## config.mk

```make
export PLATFORM = asap7
export DESIGN_NAME = cmd_slave
export DESIGN_NICKNAME = d
export VERILOG_FILES = /design/src/rtl/cmd_slave.sv
export SDC_FILE = /design/constraint.sdc
export NUM_CORES = 1
export LEC_CHECK = 0
export BUFFER_PORTS_ARGS = -buffer_cell BUFx2_ASAP7_75t_R
export CAP_MARGIN = 10
export CORE_MARGIN = 1.5
export CORE_UTILIZATION = 65
export CORNER = TC
export DETAILED_ROUTE_END_ITERATION = 6
export PLACE_DENSITY = 0.87
export SETUP_SLACK_MARGIN = 30.0
export SLEW_MARGIN = 20
export SYNTH_ARGS = -nofsm -noshare
export SYNTH_HDL_FRONTEND = slang
export SYNTH_SLANG_ARGS = --single-unit
```

## constraint.sdc

```tcl
# times in ps, capacitances in fF
create_clock -name clk -period 639 [get_ports clk]
set_input_delay 63.9 -clock clk [delete_from_list [all_inputs] [get_ports clk]]
set_output_delay 63.9 -clock clk [all_outputs]
set_load 1 [all_outputs]
```

## src/rtl/cmd_slave.sv

```systemverilog
// Four-phase command slave: accumulator ALU plus a 4-entry register file.
// The command is latched in IDLE, executed in EXEC and acknowledged in RESP.
module cmd_slave #(
  parameter int WIDTH = 8
) (
  input  logic             clk,
  input  logic             rst,
  input  logic             req,
  input  logic [2:0]       c,
  input  logic [WIDTH-1:0] din,
  output logic             ack,
  output logic [WIDTH-1:0] dout,
  output logic             carry,
  output logic             busy
);

  typedef enum logic [1:0] {
    IDLE = 2'd0,
    EXEC = 2'd1,
    RESP = 2'd2
  } state_t;

  typedef enum logic [2:0] {
    OP_NOP   = 3'b000,
    OP_LOAD  = 3'b001,
    OP_ADD   = 3'b010,
    OP_SUB   = 3'b011,
    OP_SHL   = 3'b100,
    OP_SHR   = 3'b101,
    OP_STORE = 3'b110,
    OP_FETCH = 3'b111
  } op_t;

  state_t           state;
  op_t              op;
  logic [WIDTH-1:0] opnd;
  logic [WIDTH-1:0] a;
  logic [WIDTH-1:0] rf [4];

  logic [WIDTH:0]   sum;
  logic [WIDTH:0]   diff;
  logic [WIDTH-1:0] a_next;
  logic             carry_next;
  logic             rf_we;

  // Extra top bit of the widened difference is the borrow, i.e. a < opnd.
  always_comb begin
    sum        = {1'b0, a} + {1'b0, opnd};
    diff       = {1'b0, a} - {1'b0, opnd};
    a_next     = a;
    carry_next = carry;
    rf_we      = 1'b0;
    case (op)
      OP_NOP:   ;
      OP_LOAD:  a_next = opnd;
      OP_ADD:   {carry_next, a_next} = sum;
      OP_SUB:   {carry_next, a_next} = diff;
      OP_SHL: begin
        carry_next = a[WIDTH-1];
        a_next     = {a[WIDTH-2:0], 1'b0};
      end
      OP_SHR: begin
        carry_next = a[0];
        a_next     = {1'b0, a[WIDTH-1:1]};
      end
      OP_STORE: rf_we  = 1'b1;
      OP_FETCH: a_next = rf[opnd[1:0]];
      default:  ;
    endcase
  end

  always_ff @(posedge clk) begin
    if (rst) begin
      state <= IDLE;
      op    <= OP_NOP;
      opnd  <= '0;
      a     <= '0;
      carry <= 1'b0;
      ack   <= 1'b0;
      busy  <= 1'b0;
      for (int i = 0; i < 4; i++) rf[i] <= '0;
    end else begin
      case (state)
        IDLE: begin
          ack <= 1'b0;
          if (req) begin
            op    <= op_t'(c);
            opnd  <= din;
            state <= EXEC;
            busy  <= 1'b1;
          end else begin
            busy  <= 1'b0;
          end
        end
        EXEC: begin
          a     <= a_next;
          carry <= carry_next;
          if (rf_we) rf[opnd[1:0]] <= a;
          state <= RESP;
          ack   <= 1'b1;
          busy  <= 1'b1;
        end
        RESP: begin
          // Hold the response until the master withdraws req.
          if (req) begin
            ack  <= 1'b1;
            busy <= 1'b1;
          end else begin
            state <= IDLE;
            ack   <= 1'b0;
            busy  <= 1'b0;
          end
        end
        default: begin
          state <= IDLE;
          ack   <= 1'b0;
          busy  <= 1'b0;
        end
      endcase
    end
  end

  assign dout = a;

endmodule

```

## asap7_excerpts/config.mk

```make
# Excerpt of asap7/config.mk
# The design's config.mk overrides what is set with ?=.
export DONT_USE_CELLS          = *x1p*_ASAP7* *xp*_ASAP7*
export DONT_USE_CELLS          += SDF* ICG*
export MIN_ROUTING_LAYER       ?= M2
export MIN_CLK_ROUTING_LAYER   ?= M4
export MAX_ROUTING_LAYER       ?= M7
```

## asap7_excerpts/tech.lef

```lef
# Excerpt of asap7/lef/asap7_tech_1x_201209.lef
LAYER M1
  TYPE ROUTING ;
  DIRECTION VERTICAL ;
  PITCH 0.036 ;
  WIDTH 0.018 ;
END M1
LAYER M2
  TYPE ROUTING ;
  DIRECTION HORIZONTAL ;
  WIDTH 0.018 ;
  PITCH 0.045 0.036 ;
END M2
LAYER M3
  TYPE ROUTING ;
  DIRECTION VERTICAL ;
  PITCH 0.036 ;
  WIDTH 0.018 ;
END M3
LAYER M4
  TYPE ROUTING ;
  DIRECTION HORIZONTAL ;
  PITCH 0.048 ;
  WIDTH 0.024 ;
END M4
LAYER M5
  TYPE ROUTING ;
  DIRECTION VERTICAL ;
  PITCH 0.048 ;
  WIDTH 0.024 ;
END M5
LAYER M6
  TYPE ROUTING ;
  DIRECTION HORIZONTAL ;
  PITCH 0.064 ;
  WIDTH 0.032 ;
END M6
LAYER M7
  TYPE ROUTING ;
  DIRECTION VERTICAL ;
  PITCH 0.064 ;
  WIDTH 0.032 ;
  TYPE ROUTING ;
  DIRECTION VERTICAL ;
END M7
# Excerpt of asap7/lef/asap7sc7p5t_28_R_1x_220121a.lef
SITE asap7sc7p5t
  CLASS CORE ;
  SIZE 0.054 BY 0.270 ;
END asap7sc7p5t
```

## asap7_excerpts/setRC.tcl

```tcl
# Excerpt of asap7/setRC.tcl
# kohm/um and fF/um, for estimates until the routed wires are extracted.
set_layer_rc -layer M2 -resistance 4.62311E-02 -capacitance 1.84542E-01
set_layer_rc -layer M3 -resistance 3.63251E-02 -capacitance 1.53955E-01
set_layer_rc -layer M4 -resistance 2.03083E-02 -capacitance 1.89434E-01
set_layer_rc -layer M5 -resistance 1.93005E-02 -capacitance 1.71593E-01
set_layer_rc -layer M6 -resistance 1.18619E-02 -capacitance 1.76146E-01
set_layer_rc -layer M7 -resistance 1.25311E-02 -capacitance 1.47030E-01
set_wire_rc -signal -resistance 3.23151E-02 -capacitance 1.73323E-01
set_wire_rc -clock -resistance 5.13971E-02 -capacitance 1.44549E-01
```

## asap7_excerpts/cells.lib

```liberty
/* Excerpt of the cell library that the flow read, with its values unchanged. Cells: for some kinds
   of gate, the type with the most total area after synthesis of the first run. Some cells of the
   worst setup path after layout of the first run are included. Some of that path's arcs have their
   delay table, with only the index points near the path's slews and loads. Where several tables fit
   an arc's edges, the slowest sets its delay; tables that set no delay on this path are left out.
   All files have the units and conditions of the first. Everything else is left out. */
/* asap7/lib/NLDM/asap7sc7p5t_AO_RVT_TT_nldm_211120.lib.gz */
library (asap7sc7p5t_AO_RVT_TT_nldm_211120) {
  delay_model : table_lookup;
  capacitive_load_unit (1,ff);
  leakage_power_unit : "1pW";
  time_unit : "1ps";
  voltage_unit : "1V";
  input_threshold_pct_fall : 50;
  input_threshold_pct_rise : 50;
  nom_temperature : 25;
  nom_voltage : 0.7;
  output_threshold_pct_fall : 50;
  output_threshold_pct_rise : 50;
  slew_lower_threshold_pct_fall : 10;
  slew_lower_threshold_pct_rise : 10;
  slew_upper_threshold_pct_fall : 90;
  slew_upper_threshold_pct_rise : 90;
  operating_conditions (PVT_0P7V_25C) {
    process : 1;
    temperature : 25;
    voltage : 0.7;
  }
  lu_table_template (delay_template_7x7_x1) {
    variable_1 : input_net_transition;
    variable_2 : total_output_net_capacitance;
  }
  cell (AO21x1_ASAP7_75t_R) {
    area : 0.08748;
    leakage_power () {
      value : 121.333;
    }
    pin (Y) {
      direction : output;
      function : "(A1 * A2) + (B)";
      timing () {
        related_pin : "A2";
        timing_sense : positive_unate;
        timing_type : combinational;
        cell_rise (delay_template_7x7_x1) {
          index_1 ("5, 10, 20");
          index_2 ("0.72, 1.44, 2.88");
          values ( \
            "16.8038, 20.1051, 26.1078", \
            "18.3292, 21.6238, 27.6304", \
            "21.2231, 24.5057, 30.5382" \
          );
        }
      }
    }
    pin (A1) {
      direction : input;
      capacitance : 0.556025;
      rise_capacitance : 0.556025;
      fall_capacitance : 0.547479;
    }
    pin (A2) {
      direction : input;
      capacitance : 0.57002;
      rise_capacitance : 0.57002;
      fall_capacitance : 0.56961;
    }
    pin (B) {
      direction : input;
      capacitance : 0.570737;
      rise_capacitance : 0.56451;
      fall_capacitance : 0.570737;
    }
  }
}
/* asap7/lib/NLDM/asap7sc7p5t_OA_RVT_TT_nldm_211120.lib.gz */
library (asap7sc7p5t_OA_RVT_TT_nldm_211120) {
  lu_table_template (delay_template_7x7_x1) {
    variable_1 : input_net_transition;
    variable_2 : total_output_net_capacitance;
  }
  cell (OA211x2_ASAP7_75t_R) {
    area : 0.11664;
    leakage_power () {
      value : 158.446;
    }
    pin (Y) {
      direction : output;
      function : "(A1 * B * C) + (A2 * B * C)";
    }
    pin (A1) {
      direction : input;
      capacitance : 0.488092;
      rise_capacitance : 0.483123;
      fall_capacitance : 0.488092;
    }
    pin (A2) {
      direction : input;
      capacitance : 0.516908;
      rise_capacitance : 0.516651;
      fall_capacitance : 0.516908;
    }
    pin (B) {
      direction : input;
      capacitance : 0.393812;
      rise_capacitance : 0.393812;
      fall_capacitance : 0.387549;
    }
    pin (C) {
      direction : input;
      capacitance : 0.404454;
      rise_capacitance : 0.404454;
      fall_capacitance : 0.395856;
    }
  }
  cell (OA31x2_ASAP7_75t_R) {
    area : 0.2187;
    pin (Y) {
      direction : output;
      function : "(A1 * B1) + (A2 * B1) + (A3 * B1)";
      timing () {
        related_pin : "A3";
        timing_sense : positive_unate;
        timing_type : combinational;
        cell_rise (delay_template_7x7_x1) {
          index_1 ("10, 20, 40");
          index_2 ("1.44, 2.88");
          values ( \
            "26.418, 30.3392", \
            "29.3961, 33.2785", \
            "35.1633, 39.0822" \
          );
        }
      }
    }
    pin (A1) {
      direction : input;
      capacitance : 0.881756;
      rise_capacitance : 0.865563;
      fall_capacitance : 0.881756;
    }
    pin (A2) {
      direction : input;
      capacitance : 0.886317;
      rise_capacitance : 0.871746;
      fall_capacitance : 0.886317;
    }
    pin (A3) {
      direction : input;
      capacitance : 1.06364;
      rise_capacitance : 1.06364;
      fall_capacitance : 1.06217;
    }
    pin (B1) {
      direction : input;
      capacitance : 0.5018;
      rise_capacitance : 0.5018;
      fall_capacitance : 0.494049;
    }
  }
}
/* asap7/lib/NLDM/asap7sc7p5t_SEQ_RVT_TT_nldm_220123.lib */
library (asap7sc7p5t_SEQ_RVT_TT_nldm_220123) {
  lu_table_template (delay_template_7x7) {
    variable_1 : input_net_transition;
    variable_2 : total_output_net_capacitance;
  }
  cell (DFFHQNx1_ASAP7_75t_R) {
    area : 0.2916;
    leakage_power () {
      value : 229.737;
    }
    pin (QN) {
      direction : output;
      function : "IQN";
      timing () {
        related_pin : "CLK";
        timing_sense : non_unate;
        timing_type : rising_edge;
        cell_fall (delay_template_7x7) {
          index_1 ("20, 40, 80");
          index_2 ("2.88, 5.76, 11.52");
          values ( \
            "63.9543, 76.3841, 97.0178", \
            "69.5821, 82.014, 102.663", \
            "77.3232, 89.7627, 110.403" \
          );
        }
      }
    }
    pin (CLK) {
      direction : input;
      capacitance : 0.474736;
      rise_capacitance : 0.474467;
      fall_capacitance : 0.474736;
    }
    pin (D) {
      direction : input;
      capacitance : 0.558822;
      rise_capacitance : 0.558822;
      fall_capacitance : 0.555706;
    }
    ff (IQN,IQNN) {
      clocked_on : "CLK";
      next_state : "!D";
    }
  }
}
/* asap7/lib/NLDM/asap7sc7p5t_SIMPLE_RVT_TT_nldm_211120.lib.gz */
library (asap7sc7p5t_SIMPLE_RVT_TT_nldm_211120) {
  lu_table_template (delay_template_7x7_x1) {
    variable_1 : input_net_transition;
    variable_2 : total_output_net_capacitance;
  }
  cell (MAJx2_ASAP7_75t_R) {
    area : 0.13122;
    pin (Y) {
      direction : output;
      function : "(A * B) + (A * C) + (B * C)";
      timing () {
        related_pin : "C";
        timing_sense : positive_unate;
        timing_type : combinational;
        when : "(!A * B)";
        cell_fall (delay_template_7x7_x1) {
          index_1 ("40, 80");
          index_2 ("1.44, 2.88");
          values ( \
            "36.8218, 40.3671", \
            "44.6411, 48.3506" \
          );
        }
      }
    }
    pin (A) {
      direction : input;
      capacitance : 0.597618;
      rise_capacitance : 0.597254;
      fall_capacitance : 0.597618;
    }
    pin (B) {
      direction : input;
      capacitance : 1.12771;
      rise_capacitance : 1.11877;
      fall_capacitance : 1.12771;
    }
    pin (C) {
      direction : input;
      capacitance : 0.95901;
      rise_capacitance : 0.95901;
      fall_capacitance : 0.958178;
    }
  }
  cell (NAND2x1_ASAP7_75t_R) {
    area : 0.08748;
    leakage_power () {
      value : 91.2355;
    }
    pin (Y) {
      direction : output;
      function : "(!A) + (!B)";
    }
    pin (A) {
      direction : input;
      capacitance : 0.990183;
      rise_capacitance : 0.990183;
      fall_capacitance : 0.953971;
    }
    pin (B) {
      direction : input;
      capacitance : 0.990331;
      rise_capacitance : 0.988843;
      fall_capacitance : 0.990331;
    }
  }
  cell (OR2x2_ASAP7_75t_R) {
    area : 0.08748;
    pin (Y) {
      direction : output;
      function : "(A) + (B)";
      timing () {
        related_pin : "A";
        timing_sense : positive_unate;
        timing_type : combinational;
        cell_fall (delay_template_7x7_x1) {
          index_1 ("5, 10, 20");
          index_2 ("1.44, 2.88");
          values ( \
            "23.2918, 26.7255", \
            "24.6665, 28.09", \
            "27.2694, 30.695" \
          );
        }
      }
    }
    pin (A) {
      direction : input;
      capacitance : 0.506717;
      rise_capacitance : 0.495458;
      fall_capacitance : 0.506717;
    }
    pin (B) {
      direction : input;
      capacitance : 0.520764;
      rise_capacitance : 0.520764;
      fall_capacitance : 0.519559;
    }
  }
  cell (OR3x1_ASAP7_75t_R) {
    area : 0.08748;
    leakage_power () {
      value : 98.7865;
    }
    pin (Y) {
      direction : output;
      function : "(A) + (B) + (C)";
    }
    pin (A) {
      direction : input;
      capacitance : 0.591509;
      rise_capacitance : 0.591509;
      fall_capacitance : 0.589412;
    }
    pin (B) {
      direction : input;
      capacitance : 0.553062;
      rise_capacitance : 0.541743;
      fall_capacitance : 0.553062;
    }
    pin (C) {
      direction : input;
      capacitance : 0.553348;
      rise_capacitance : 0.540973;
      fall_capacitance : 0.553348;
    }
  }
  cell (XNOR2x2_ASAP7_75t_R) {
    area : 0.16038;
    pin (Y) {
      direction : output;
      function : "(A * B) + (!A * !B)";
      timing () {
        related_pin : "B";
        timing_sense : negative_unate;
        timing_type : combinational;
        when : "!A";
        cell_rise (delay_template_7x7_x1) {
          index_1 ("10, 20, 40");
          index_2 ("1.44, 2.88");
          values ( \
            "29.7374, 33.0178", \
            "32.7222, 36.0274", \
            "37.669, 40.9712" \
          );
        }
      }
    }
    pin (A) {
      direction : input;
      capacitance : 0.972655;
      rise_capacitance : 0.968393;
      fall_capacitance : 0.972655;
    }
    pin (B) {
      direction : input;
      capacitance : 0.940348;
      rise_capacitance : 0.940348;
      fall_capacitance : 0.83577;
    }
  }
}
```

; ---- After elaboration in Yosys (flattened, before gate mapping)
; Memories as Yosys holds them, arrays and structs flattened. A register that Yosys moved wholly into a read port is not among the register bits.
; Index checks and enable logic that the tools add are counted.
[totals]
ff_bits = 24
latch_bits = 0
ram_bits = 32
romBits = 0
in_bits = 14
wordCells = 50
n_memories = 1
[op_classes]
add_sub_neg = 2
n_mul = 0
div_mod_pow = 0
order_cmp = 0
n_eq_ne = 11
shift = 0
mux = 20
bitwise = 0
n_reduce_logical = 9
[mem_list]
columns = name, depth, width, read_ports, rd_clocked_by_memory_dff, wr, line
row1 = rf, 4, 8, 1, 1, 4, 38  ; logic [WIDTH-1:0] rf [4];
[op_table]
columns = operator, count
row1 = case mux 8 bit (6 select lines), 1
row2 = equality test 3 bit (second input constant), 4
row3 = two-way mux 2 bit, 5
row4 = adder 8 x 8 -> 9 bit, 1
row5 = two-way mux 1 bit, 9
row6 = subtractor 8 x 8 -> 9 bit, 1
row7 = two-way mux 8 bit, 1
row8 = AND reduction 2 bit, 4
row9 = OR reduction 8 bit, 1
row10 = equality test 3 x 2 -> 1 bit (second input constant), 2
row11 = case mux 2 bit (3 select lines), 1
row12 = nonzero test 6 bit, 1
row13 = inequality test 2 bit (second input constant), 2
row14 = case mux 1 bit (2 select lines), 2
row15 = case mux 1 bit (4 select lines), 1
row16 = nonzero test 4 bit, 1
row17 = equality test 3 x 1 -> 1 bit (second input constant), 1
row18 = equality test 2 x 1 -> 1 bit (second input constant), 1
row19 = equality test 2 bit (second input constant), 1
row20 = logical NOT 2 bit, 1
row21 = OR reduction 2 bit, 1

; ---- Depth between registers and ports, before layout
; Gate-level depths: netlist of the first run.
[depth]
ltp_word = 8
depth_mapped = 9

; ---- Least setup slack after synthesis of the first run
; OpenSTA, ideal clock, no wires.
[synth_timing]
kind = register -> register
startpoint = reg opnd[1]
endpoint = reg a[6], in the netlist dout[6]
arrival_time_ps = 323.8
t_required_ps = 619.3
setup_slack_ps = 295.5
stages_incl_launch_ff = 9
period_less_slack_ps = 343.5
cell_sequence = DFFHQNx1 -> INVx1 -> FAx1 -> MAJx2 -> OA221x2 -> OR2x2 -> XNOR2x2 -> AO21x1 -> OA31x2
[synth_between]
elab_chain_cells = 2
[synth_rtl]
columns = item, line
row1 = "start, declared", 36  ; logic [WIDTH-1:0] opnd;
row2 = "start signal, assigned", 88  ; opnd <= din;
row3 = subtractor 8 x 8 -> 9 bit or adder 8 x 8 -> 9 bit (tied branches), "49, 48"
row4 = case mux 8 bit (6 select lines) *, 53  ; case (op)
row5 = "end signal, assigned", 96  ; a <= a_next;
row6 = "end, declared", 37  ; logic [WIDTH-1:0] a;
; Mark *: on every way between the ends. The rest lies on a longest branch, timed or not.
; A chain may end at the register's enable or synchronous reset.

; ---- Final worst setup path of the first run
; Ends and elaborated chain as after synthesis.

; ---- Cells and area after synthesis of the first run, for the excerpt's cell types
[synth_cell_usage]
columns = lib_cell, count, total_area_um2
row1 = DFFHQNx1, 58, 16.913
row2 = OA211x2, 40, 4.666
row3 = OR3x1, 36, 3.149
row4 = NAND2x1, 34, 2.974
row5 = AO21x1, 25, 2.187
row6 = XNOR2x2, 9, 1.443
row7 = MAJx2, 9, 1.181
row8 = OA31x2, 4, 0.875
row9 = OR2x2, 9, 0.787
row10 = other types (30), 217, 21.462
row11 = total, 441, 55.637

; ---- Cell delays on the worst setup path of the routed design of the first run
; Extracted parasitics: loads include the wires, and delays are computed at the effective capacitance, not at the whole load.
[layout_launch]
kind = register -> register
launch_clk_at_ps = 63.8
[layout_path_arcs]
columns = lib_cell, arc, edge_in_out, wire_delay_in_ps, input_transition_ps, output_load_fF, arc_delay_ps
row1 = DFFHQNx1, CLK->QN, rise->fall, 0.0, 35.4, 5.68, 80.0
row2 = INVx1, A->Y, fall->rise, 0.5, 54.3, 8.79, 56.8
row3 = FAx1, B->CON, rise->fall, 0.4, 87.6, 2.10, 47.0
row4 = MAJx2, C->Y, fall->fall, 0.2, 53.0, 2.09, 40.9
row5 = OA221x2, B2->Y, fall->fall, 0.2, 16.7, 0.55, 32.8
row6 = OR2x2, A->Y, fall->fall, 0.0, 12.7, 2.07, 26.8
row7 = XNOR2x2, B->Y, fall->rise, 0.1, 13.5, 0.64, 28.9
row8 = AO21x1, A2->Y, rise->rise, 0.0, 9.0, 1.26, 20.5
row9 = OA31x2, A3->Y, rise->rise, 0.2, 16.7, 0.65, 26.3
[layout_capture]
arrival_time_ps = 425.3
t_required_ps = 691.2
setup_slack_ps = 265.9

==> metrics.txt, run 1 <==
status=completed; power per cell area=4820 mW/mm^2; clk root buf=BUFx2; Iter 0 DRT Violations=approximately 170; cell count after synthesis=roughly 440; gpl congestion=0.574; Crit. End Element=flop; synth cell count leaders=58 x DFFHQNx1, 40 x OA211x2, 37 x INVx1, 36 x OAI21x1, 36 x OR3x1; clock skew=5.44 ps; Layout Nets=between 400 and 500; CTS Buffer Depth=2; Synth Area per Inst=0.126 sq um; starting density of the core=0.676; Pleak=52.8 nW; cts bufs inserted=9; drt pass-1 iters=4; Cell Area, Placed=56.4 sq um; Synth Register Bits=58; die area=~150 sq um; CP startpoint=opnd[1]$_SDFFE_PP0P_; register area share after synthesis=0.304; RSZ-0062 raised after global routing=false; Non-Filler Instances=515; post-layout util=0.712; dominant cells by area after synthesis=DFFHQNx1 30%, OA211x2 8.4%, OAI21x1 7.5%; Worst Max-Slew Pin Slew=156 ps; Core Region=between 80 and 90 sq um; Hold Startpoint=din[5]; crit path time final=373 ps; die width=between 10 and 15 um; Final setup viols=0; crit path kind=reg2reg; Post-CTS Setup Bufs=0; grt ovf=0; vias per cell=8.00; DRC errors left=0; Port Buf Inserts=24; first-pass GRT wire length=1.80 mm; Synth async-reset ratio=0; Post-Syn Area=around 56 sq um; worst path required time=691 ps; Overall Power=0.282 mW; Final Hold Violating Endpoints=0; Area Growth Syn to Fin=5.24%; Tcrit/Tclk final=0.584; Final Max Slew Viols=0; multi-input logic area=33.4 sq um; WP data arrival=425 ps; Fmax=approximately 2700 MHz; antenna-violating nets left=0; Yosys cell types=39; number of global-route vias before repair=3,628; hpwl dp=821 um; count leader, synth=DFFHQNx1; design area=58.6 sq um; Num Clock Sinks=just under 60; fraction of layout cells with a size suffix above 1=0.374; Synth top area share=0.304; Yosys top cell by area=DFFHQNx1; area taken by flip-flops and latches=16.9 sq um; worst reg2reg startpoint=opnd[1]$_SDFFE_PP0P_; # IOs=25; Ant. Diodes=0; total track usage=0.0922; WL per Instance=2.21 um; fill count=414; Routed WL=1.14 mm; max_cap viols=0; worst relative slew slack=0.511; Row Count=33; CTS tree=built; placed insts=~500; setup TNS=0 ps; Synth warnings=1; Die Ht=roughly 12 um; syn nets=about 460; ys flop type=DFFHQNx1; H-tree Lvls=3; Reg clk slew, reported paths=36 ps; cts-stage hold buffer count=0; Setup crit start kind=flop; pin count of the biggest net entering global routing=34; Skew-Pair Late Insertion Delay=between 60 and 70 ps; Hold Crit Class=in2reg; vias=4,120; post-cts gate resize count=0; Max IR drop VDD=2570 uV; crit-path max FO=9
[final cells by class]
class	count	share of cell area
Multi-Input combinational cell	305	0.571
Sequential cell	58	0.289
Timing Repair Buffer	26	0.0349
Inverter	44	0.0346
Tap cell	66	0.0329
Clock buffer	11	0.0261
Clock inverter	5	0.0115
[placed cells by master (no fill, tap or decap), drive strengths merged, types with 3 or more instances in the layout]
cell type	synthesis	routed
AOI211	4	4
NOR2	12	12
OR4	3	3
INV	44	48
AOI21	3	3
MAJ	9	9
OA22	4	4
OA211	40	40
NAND2	34	34
XOR2	6	6
DFFHQN	58	58
AND2	19	19
AO221	5	5
OR3	36	36
BUF	34	37
OA31	4	4
XNOR2	9	9
OAI21	36	36
OR2	9	9
AO21	25	25
OA21	15	15
AND3	14	14
[stage by stage]
step | hold WS [ps] | setup WS (ps)
after floorplan | 50.2 | 296
after global placement | 51.6 | 282
after detailed placement | 51.7 | 271
after CTS | 24.9 | 269
after global routing | 20.6 | 254
final | 25.0 | 266
[worst paths after layout]
| kind | to | slack [ps] | depth (start not counted) |
|---|---|---|---|
| worst min register to register | rf[3][1]$_DFFE_PP_ | 50 | 1 |
| worst max-delay path | dout[6]$_SDFFE_PP0P_ | 266 | 8 |
| worst max register to register | dout[6]$_SDFFE_PP0P_ | 266 | 8 |
| worst min-delay path | opnd[5]$_SDFFE_PP0P_ | 25 | 2 |
[where the power goes]
part	internal [mW]	switching (mW)
Combinational	0.0323	0.0293
Sequential	0.112	0.0124
Clock	0.0494	0.0470
[worst max-delay path: stages (launching register included)]
cell      delay [ps]
DFFHQNx1          80
INVx1             57
FAx1              47
MAJx2             41
OA221x2           33
OR2x2             27
XNOR2x2           29
AO21x1            20
OA31x2            26
[registers in the layout, summed over array words and instances, names as in the netlist, named ones only]
signal and cells:
ack 1, state 2, op 3, carry 1, dout 8, opnd 8
rf 32, busy 1
[layer usage]
| metal | global-route usage | up-vias | wire length (um) |
|---|---|---|---|
| M4 | 0.0285 | 28 | 161 |
| M7 | 0 | - | 0 |
| M3 | 0.178 | 330 | 542 |
| M2 | 0.225 | 2205 | 421 |
| M6 | 0 | 0 | 0 |
| M5 | 0.0151 | 0 | 14 |
| M1 | - | 1557 | - |
[kinds of logic (layout without fill, tap and decap cells)]
| logic type | count (synthesis) | count (layout) | share of synthesized area |
|---|---|---|---|
| simple gates | 133 | 133 | 0.214 |
| compound gates | 146 | 146 | 0.316 |
| flops | 58 | 58 | 0.304 |
| xor+xnor | 15 | 15 | 0.0432 |
| buf+inv | 78 | 86 | 0.0949 |
| fa+ha+maj | 11 | 11 | 0.0286 |
(Power assumes the default switching activity.)
==> run 2: changes to the inputs <==
--- a/config.mk
+++ b/config.mk
@@ -8,10 +8,10 @@
 export BUFFER_PORTS_ARGS = -buffer_cell BUFx2_ASAP7_75t_R
 export CAP_MARGIN = 10
 export CORE_MARGIN = 1.5
-export CORE_UTILIZATION = 65
+export CORE_UTILIZATION = 61
 export CORNER = TC
 export DETAILED_ROUTE_END_ITERATION = 6
-export PLACE_DENSITY = 0.87
+export PLACE_DENSITY = 0.83
 export SETUP_SLACK_MARGIN = 30.0
 export SLEW_MARGIN = 20
 export SYNTH_ARGS = -nofsm -noshare
==> constraint.sdc (replaced) <==
# times in ps, capacitances in fF
create_clock -name clk -period 370 [get_ports clk]
set_input_delay 37 -clock clk [delete_from_list [all_inputs] [get_ports clk]]
set_output_delay 37 -clock clk [all_outputs]
set_load 1 [all_outputs]
==> run 2 against run 1 <==
Against the previous run:
- sequential share of layout area decreased by 1.1 points
- sequential cell count unchanged
- largest power group is now the clock network
- clock power increased by 120%
- sequential power increased by 65%
- hold slack got worse by 9.7 ps
- final area increased by 3.9%
- wire length increased by 3.4%
- largest cell class unchanged
==> metrics.txt, run 2 (synthesized netlist as in run 1, its figures left out) <==
Iter 0 DRT Violations=110 (was 167); Worst Max-Slew Pin Slew=122 ps (was 156 ps); Tcrit/Tclk final=0.883 (was 0.584); Hold Crit Class=in2reg (unchanged); # IOs=25 (unchanged); Row Count=34 (was 33); Cell Area, Placed=57.4 sq um (was 56.4 sq um); WL per Instance=2.18 um (was 2.21 um); Layout Nets=484 (was 460); Crit. End Element=flop (unchanged); max_cap viols=0 (unchanged); hold-critical path depth=3 (was 2); Final setup viols=0 (unchanged); DRC errors left=0 (unchanged); Core Region=87.2 sq um (was 82.3 sq um); grt ovf=0 (unchanged); design area=60.9 sq um (was 58.6 sq um); Routed WL=1.18 mm (was 1.14 mm); worst reg2reg startpoint=opnd[0]$_SDFFE_PP0P_ (was opnd[1]$_SDFFE_PP0P_); Reg clk slew, reported paths=37 ps (was 36 ps); leading cell type in the layout, fill and taps excluded=DFFHQNx1 (unchanged); Pleak=56.5 nW (was 52.8 nW); Num Clock Sinks=58 (unchanged); Die Ht=12.6 um (was 12.3 um); WP data arrival=372 ps (was 425 ps); starting density of the core=0.638 (was 0.676); Hold Startpoint=c[2] (was din[5]); RSZ-0062 raised after global routing=false (unchanged); worst reg-to-reg path cell count=8 (unchanged); Hold Crit Endpoint=op[2]$_SDFFE_PP0P_ (was opnd[5]$_SDFFE_PP0P_); multi-input logic area=33.4 sq um (unchanged); wire length on M4=153 um (was 161 um); area taken by flip-flops and latches=16.9 sq um (unchanged); largest register by flop count=rf (unchanged); Max IR drop VDD=3550 uV (was 2570 uV); post-cts gate resize count=0 (unchanged); power per cell area=8830 mW/mm^2 (was 4820 mW/mm^2); clock skew=7.43 ps (was 5.44 ps); post-layout util=0.698 (was 0.712); Final Max Slew Viols=0 (unchanged); r2r endpoint=dout[4]$_SDFFE_PP0P_ (was dout[6]$_SDFFE_PP0P_); cts bufs inserted=9 (unchanged); die width=12.6 um (was 12.3 um); Fmax=3060 MHz (was 2680 MHz); number of global-route vias before repair=3,817 (was 3,628); total track usage=0.0910 (was 0.0922); die area=158 sq um (was 150 sq um); critical path, cell by cell=INVx1 -> AND2x2 -> FAx1 -> MAJx2 -> MAJx2 -> OA221x2 -> OA211x2 -> AOI211x1 (was INVx1 -> FAx1 -> MAJx2 -> OA221x2 -> OR2x2 -> XNOR2x2 -> AO21x1 -> OA31x2); crit-path max FO=5 (was 9); H-tree Lvls=3 (unchanged); CTS tree=built (unchanged); drt pass-1 iters=4 (unchanged); Ant. Diodes=0 (unchanged); pin count of the biggest net entering global routing=33 (was 34); CTS Buffer Depth=2 (unchanged); fraction of layout cells with a size suffix above 1=0.408 (was 0.374); Top cell by count, worst path=MAJx2; Area Growth Syn to Fin=9.38% (was 5.24%); gpl congestion=0.577 (was 0.574); Worst Hold Margin=15.3 ps (was 25.0 ps); Port Buf Inserts=24 (unchanged); Skew-Pair Late Insertion Delay=64 ps (was 65 ps); M3 routed WL=569 um (was 542 um); Critical-path top delay cell=DFFHQNx1 (unchanged); worst relative slew slack=0.618 (was 0.511); setup TNS=0 ps (unchanged); WL M2=442 um (was 421 um); Final Hold Violating Endpoints=0 (unchanged); crit path kind=reg2reg (unchanged); worst path required time=415 ps (was 691 ps); cts-stage hold buffer count=9 (was 0); vias per cell=7.85 (was 8.00); hpwl dp=852 um (was 821 um); Setup crit start kind=flop (unchanged); status=completed (unchanged); antenna-violating nets left=0 (unchanged); fill count=435 (was 414); vias=4,245 (was 4,120); Post-CTS Setup Bufs=0 (unchanged); crit path time final=327 ps (was 373 ps); most frequent cells in the layout=58 x DFFHQNx1, 44 x BUFx2, 40 x OA211x2 (was 58 x DFFHQNx1, 40 x OA211x2, 37 x INVx1); first-pass GRT wire length=1.91 mm (was 1.80 mm); clk root buf=BUFx2 (unchanged); Top Layer Used=M5 (unchanged); R2R Setup Slk=43 ps (was 266 ps); slowest stage delay, CP=71 ps (was 80 ps); max reg flops=32 (unchanged)
-- run 2: changes by cell type in the layout (fill, tap and decap cells not counted), moves of 2 or more --
cell / change
BUFx3: +15
BUFx10: +2
BUFx2: +11
INVx5: -2
BUFx6f: -2
INVx3: -2
-- run 2: worst max-delay path by stage --
stage	startpoint	endpoint	depth (start not counted)
global placement	opnd[1]$_SDFFE_PP0P_	dout[6]$_SDFFE_PP0P_	8
global route	opnd[0]$_SDFFE_PP0P_	dout[4]$_SDFFE_PP0P_	8
detailed placement	opnd[0]$_SDFFE_PP0P_	dout[4]$_SDFFE_PP0P_	8
floorplan	opnd[1]$_SDFFE_PP0P_	dout[6]$_SDFFE_PP0P_	8
CTS	opnd[0]$_SDFFE_PP0P_	dout[4]$_SDFFE_PP0P_	8
finish	opnd[0]$_SDFFE_PP0P_	dout[4]$_SDFFE_PP0P_	8
-- run 2: stage by stage --
stage          cells  setup WS (ps)  total power [mW]
2_1_floorplan    441           48.1             0.319
3_3_place_gp     514           62.0             0.329
3_5_place_dp     514           57.0             0.331
4_1_cts          539           45.3             0.536
5_1_grt          541           32.5             0.549
6_report         541           43.2             0.537
-- run 2: final cells by class --
| class | count | area share |
|---|---|---|
| Multi-Input combinational cell | 305 | 0.550 |
| Clock buffer | 15 | 0.0410 |
| Sequential cell | 58 | 0.278 |
| Tap cell | 68 | 0.0326 |
| Timing Repair Buffer | 50 | 0.0635 |
| Inverter | 44 | 0.0335 |
| Clock inverter | 1 | 0.00192 |
-- run 2: per-layer routing --
metal,track usage,vias up
M4,0.0244,17
M1,-,1605
M3,0.181,326
M7,0,-
M2,0.220,2297
M5,0.0139,0
M6,0,0
-- run 2: critical path, delay by kind of cell (launching register included) --
kind,cells,cell delay (ps)
buf+inv,1,30
compound gates,3,84
flops,1,71
simple gates,1,27
fa+ha+maj,3,95
-- run 2: where the power goes --
group	internal, mW	switching [mW]	leakage (nW)	total, mW
combinational	0.0599	0.0609	40.0	0.121
clock	0.134	0.0776	3.67	0.211
sequential	0.193	0.0125	12.8	0.205
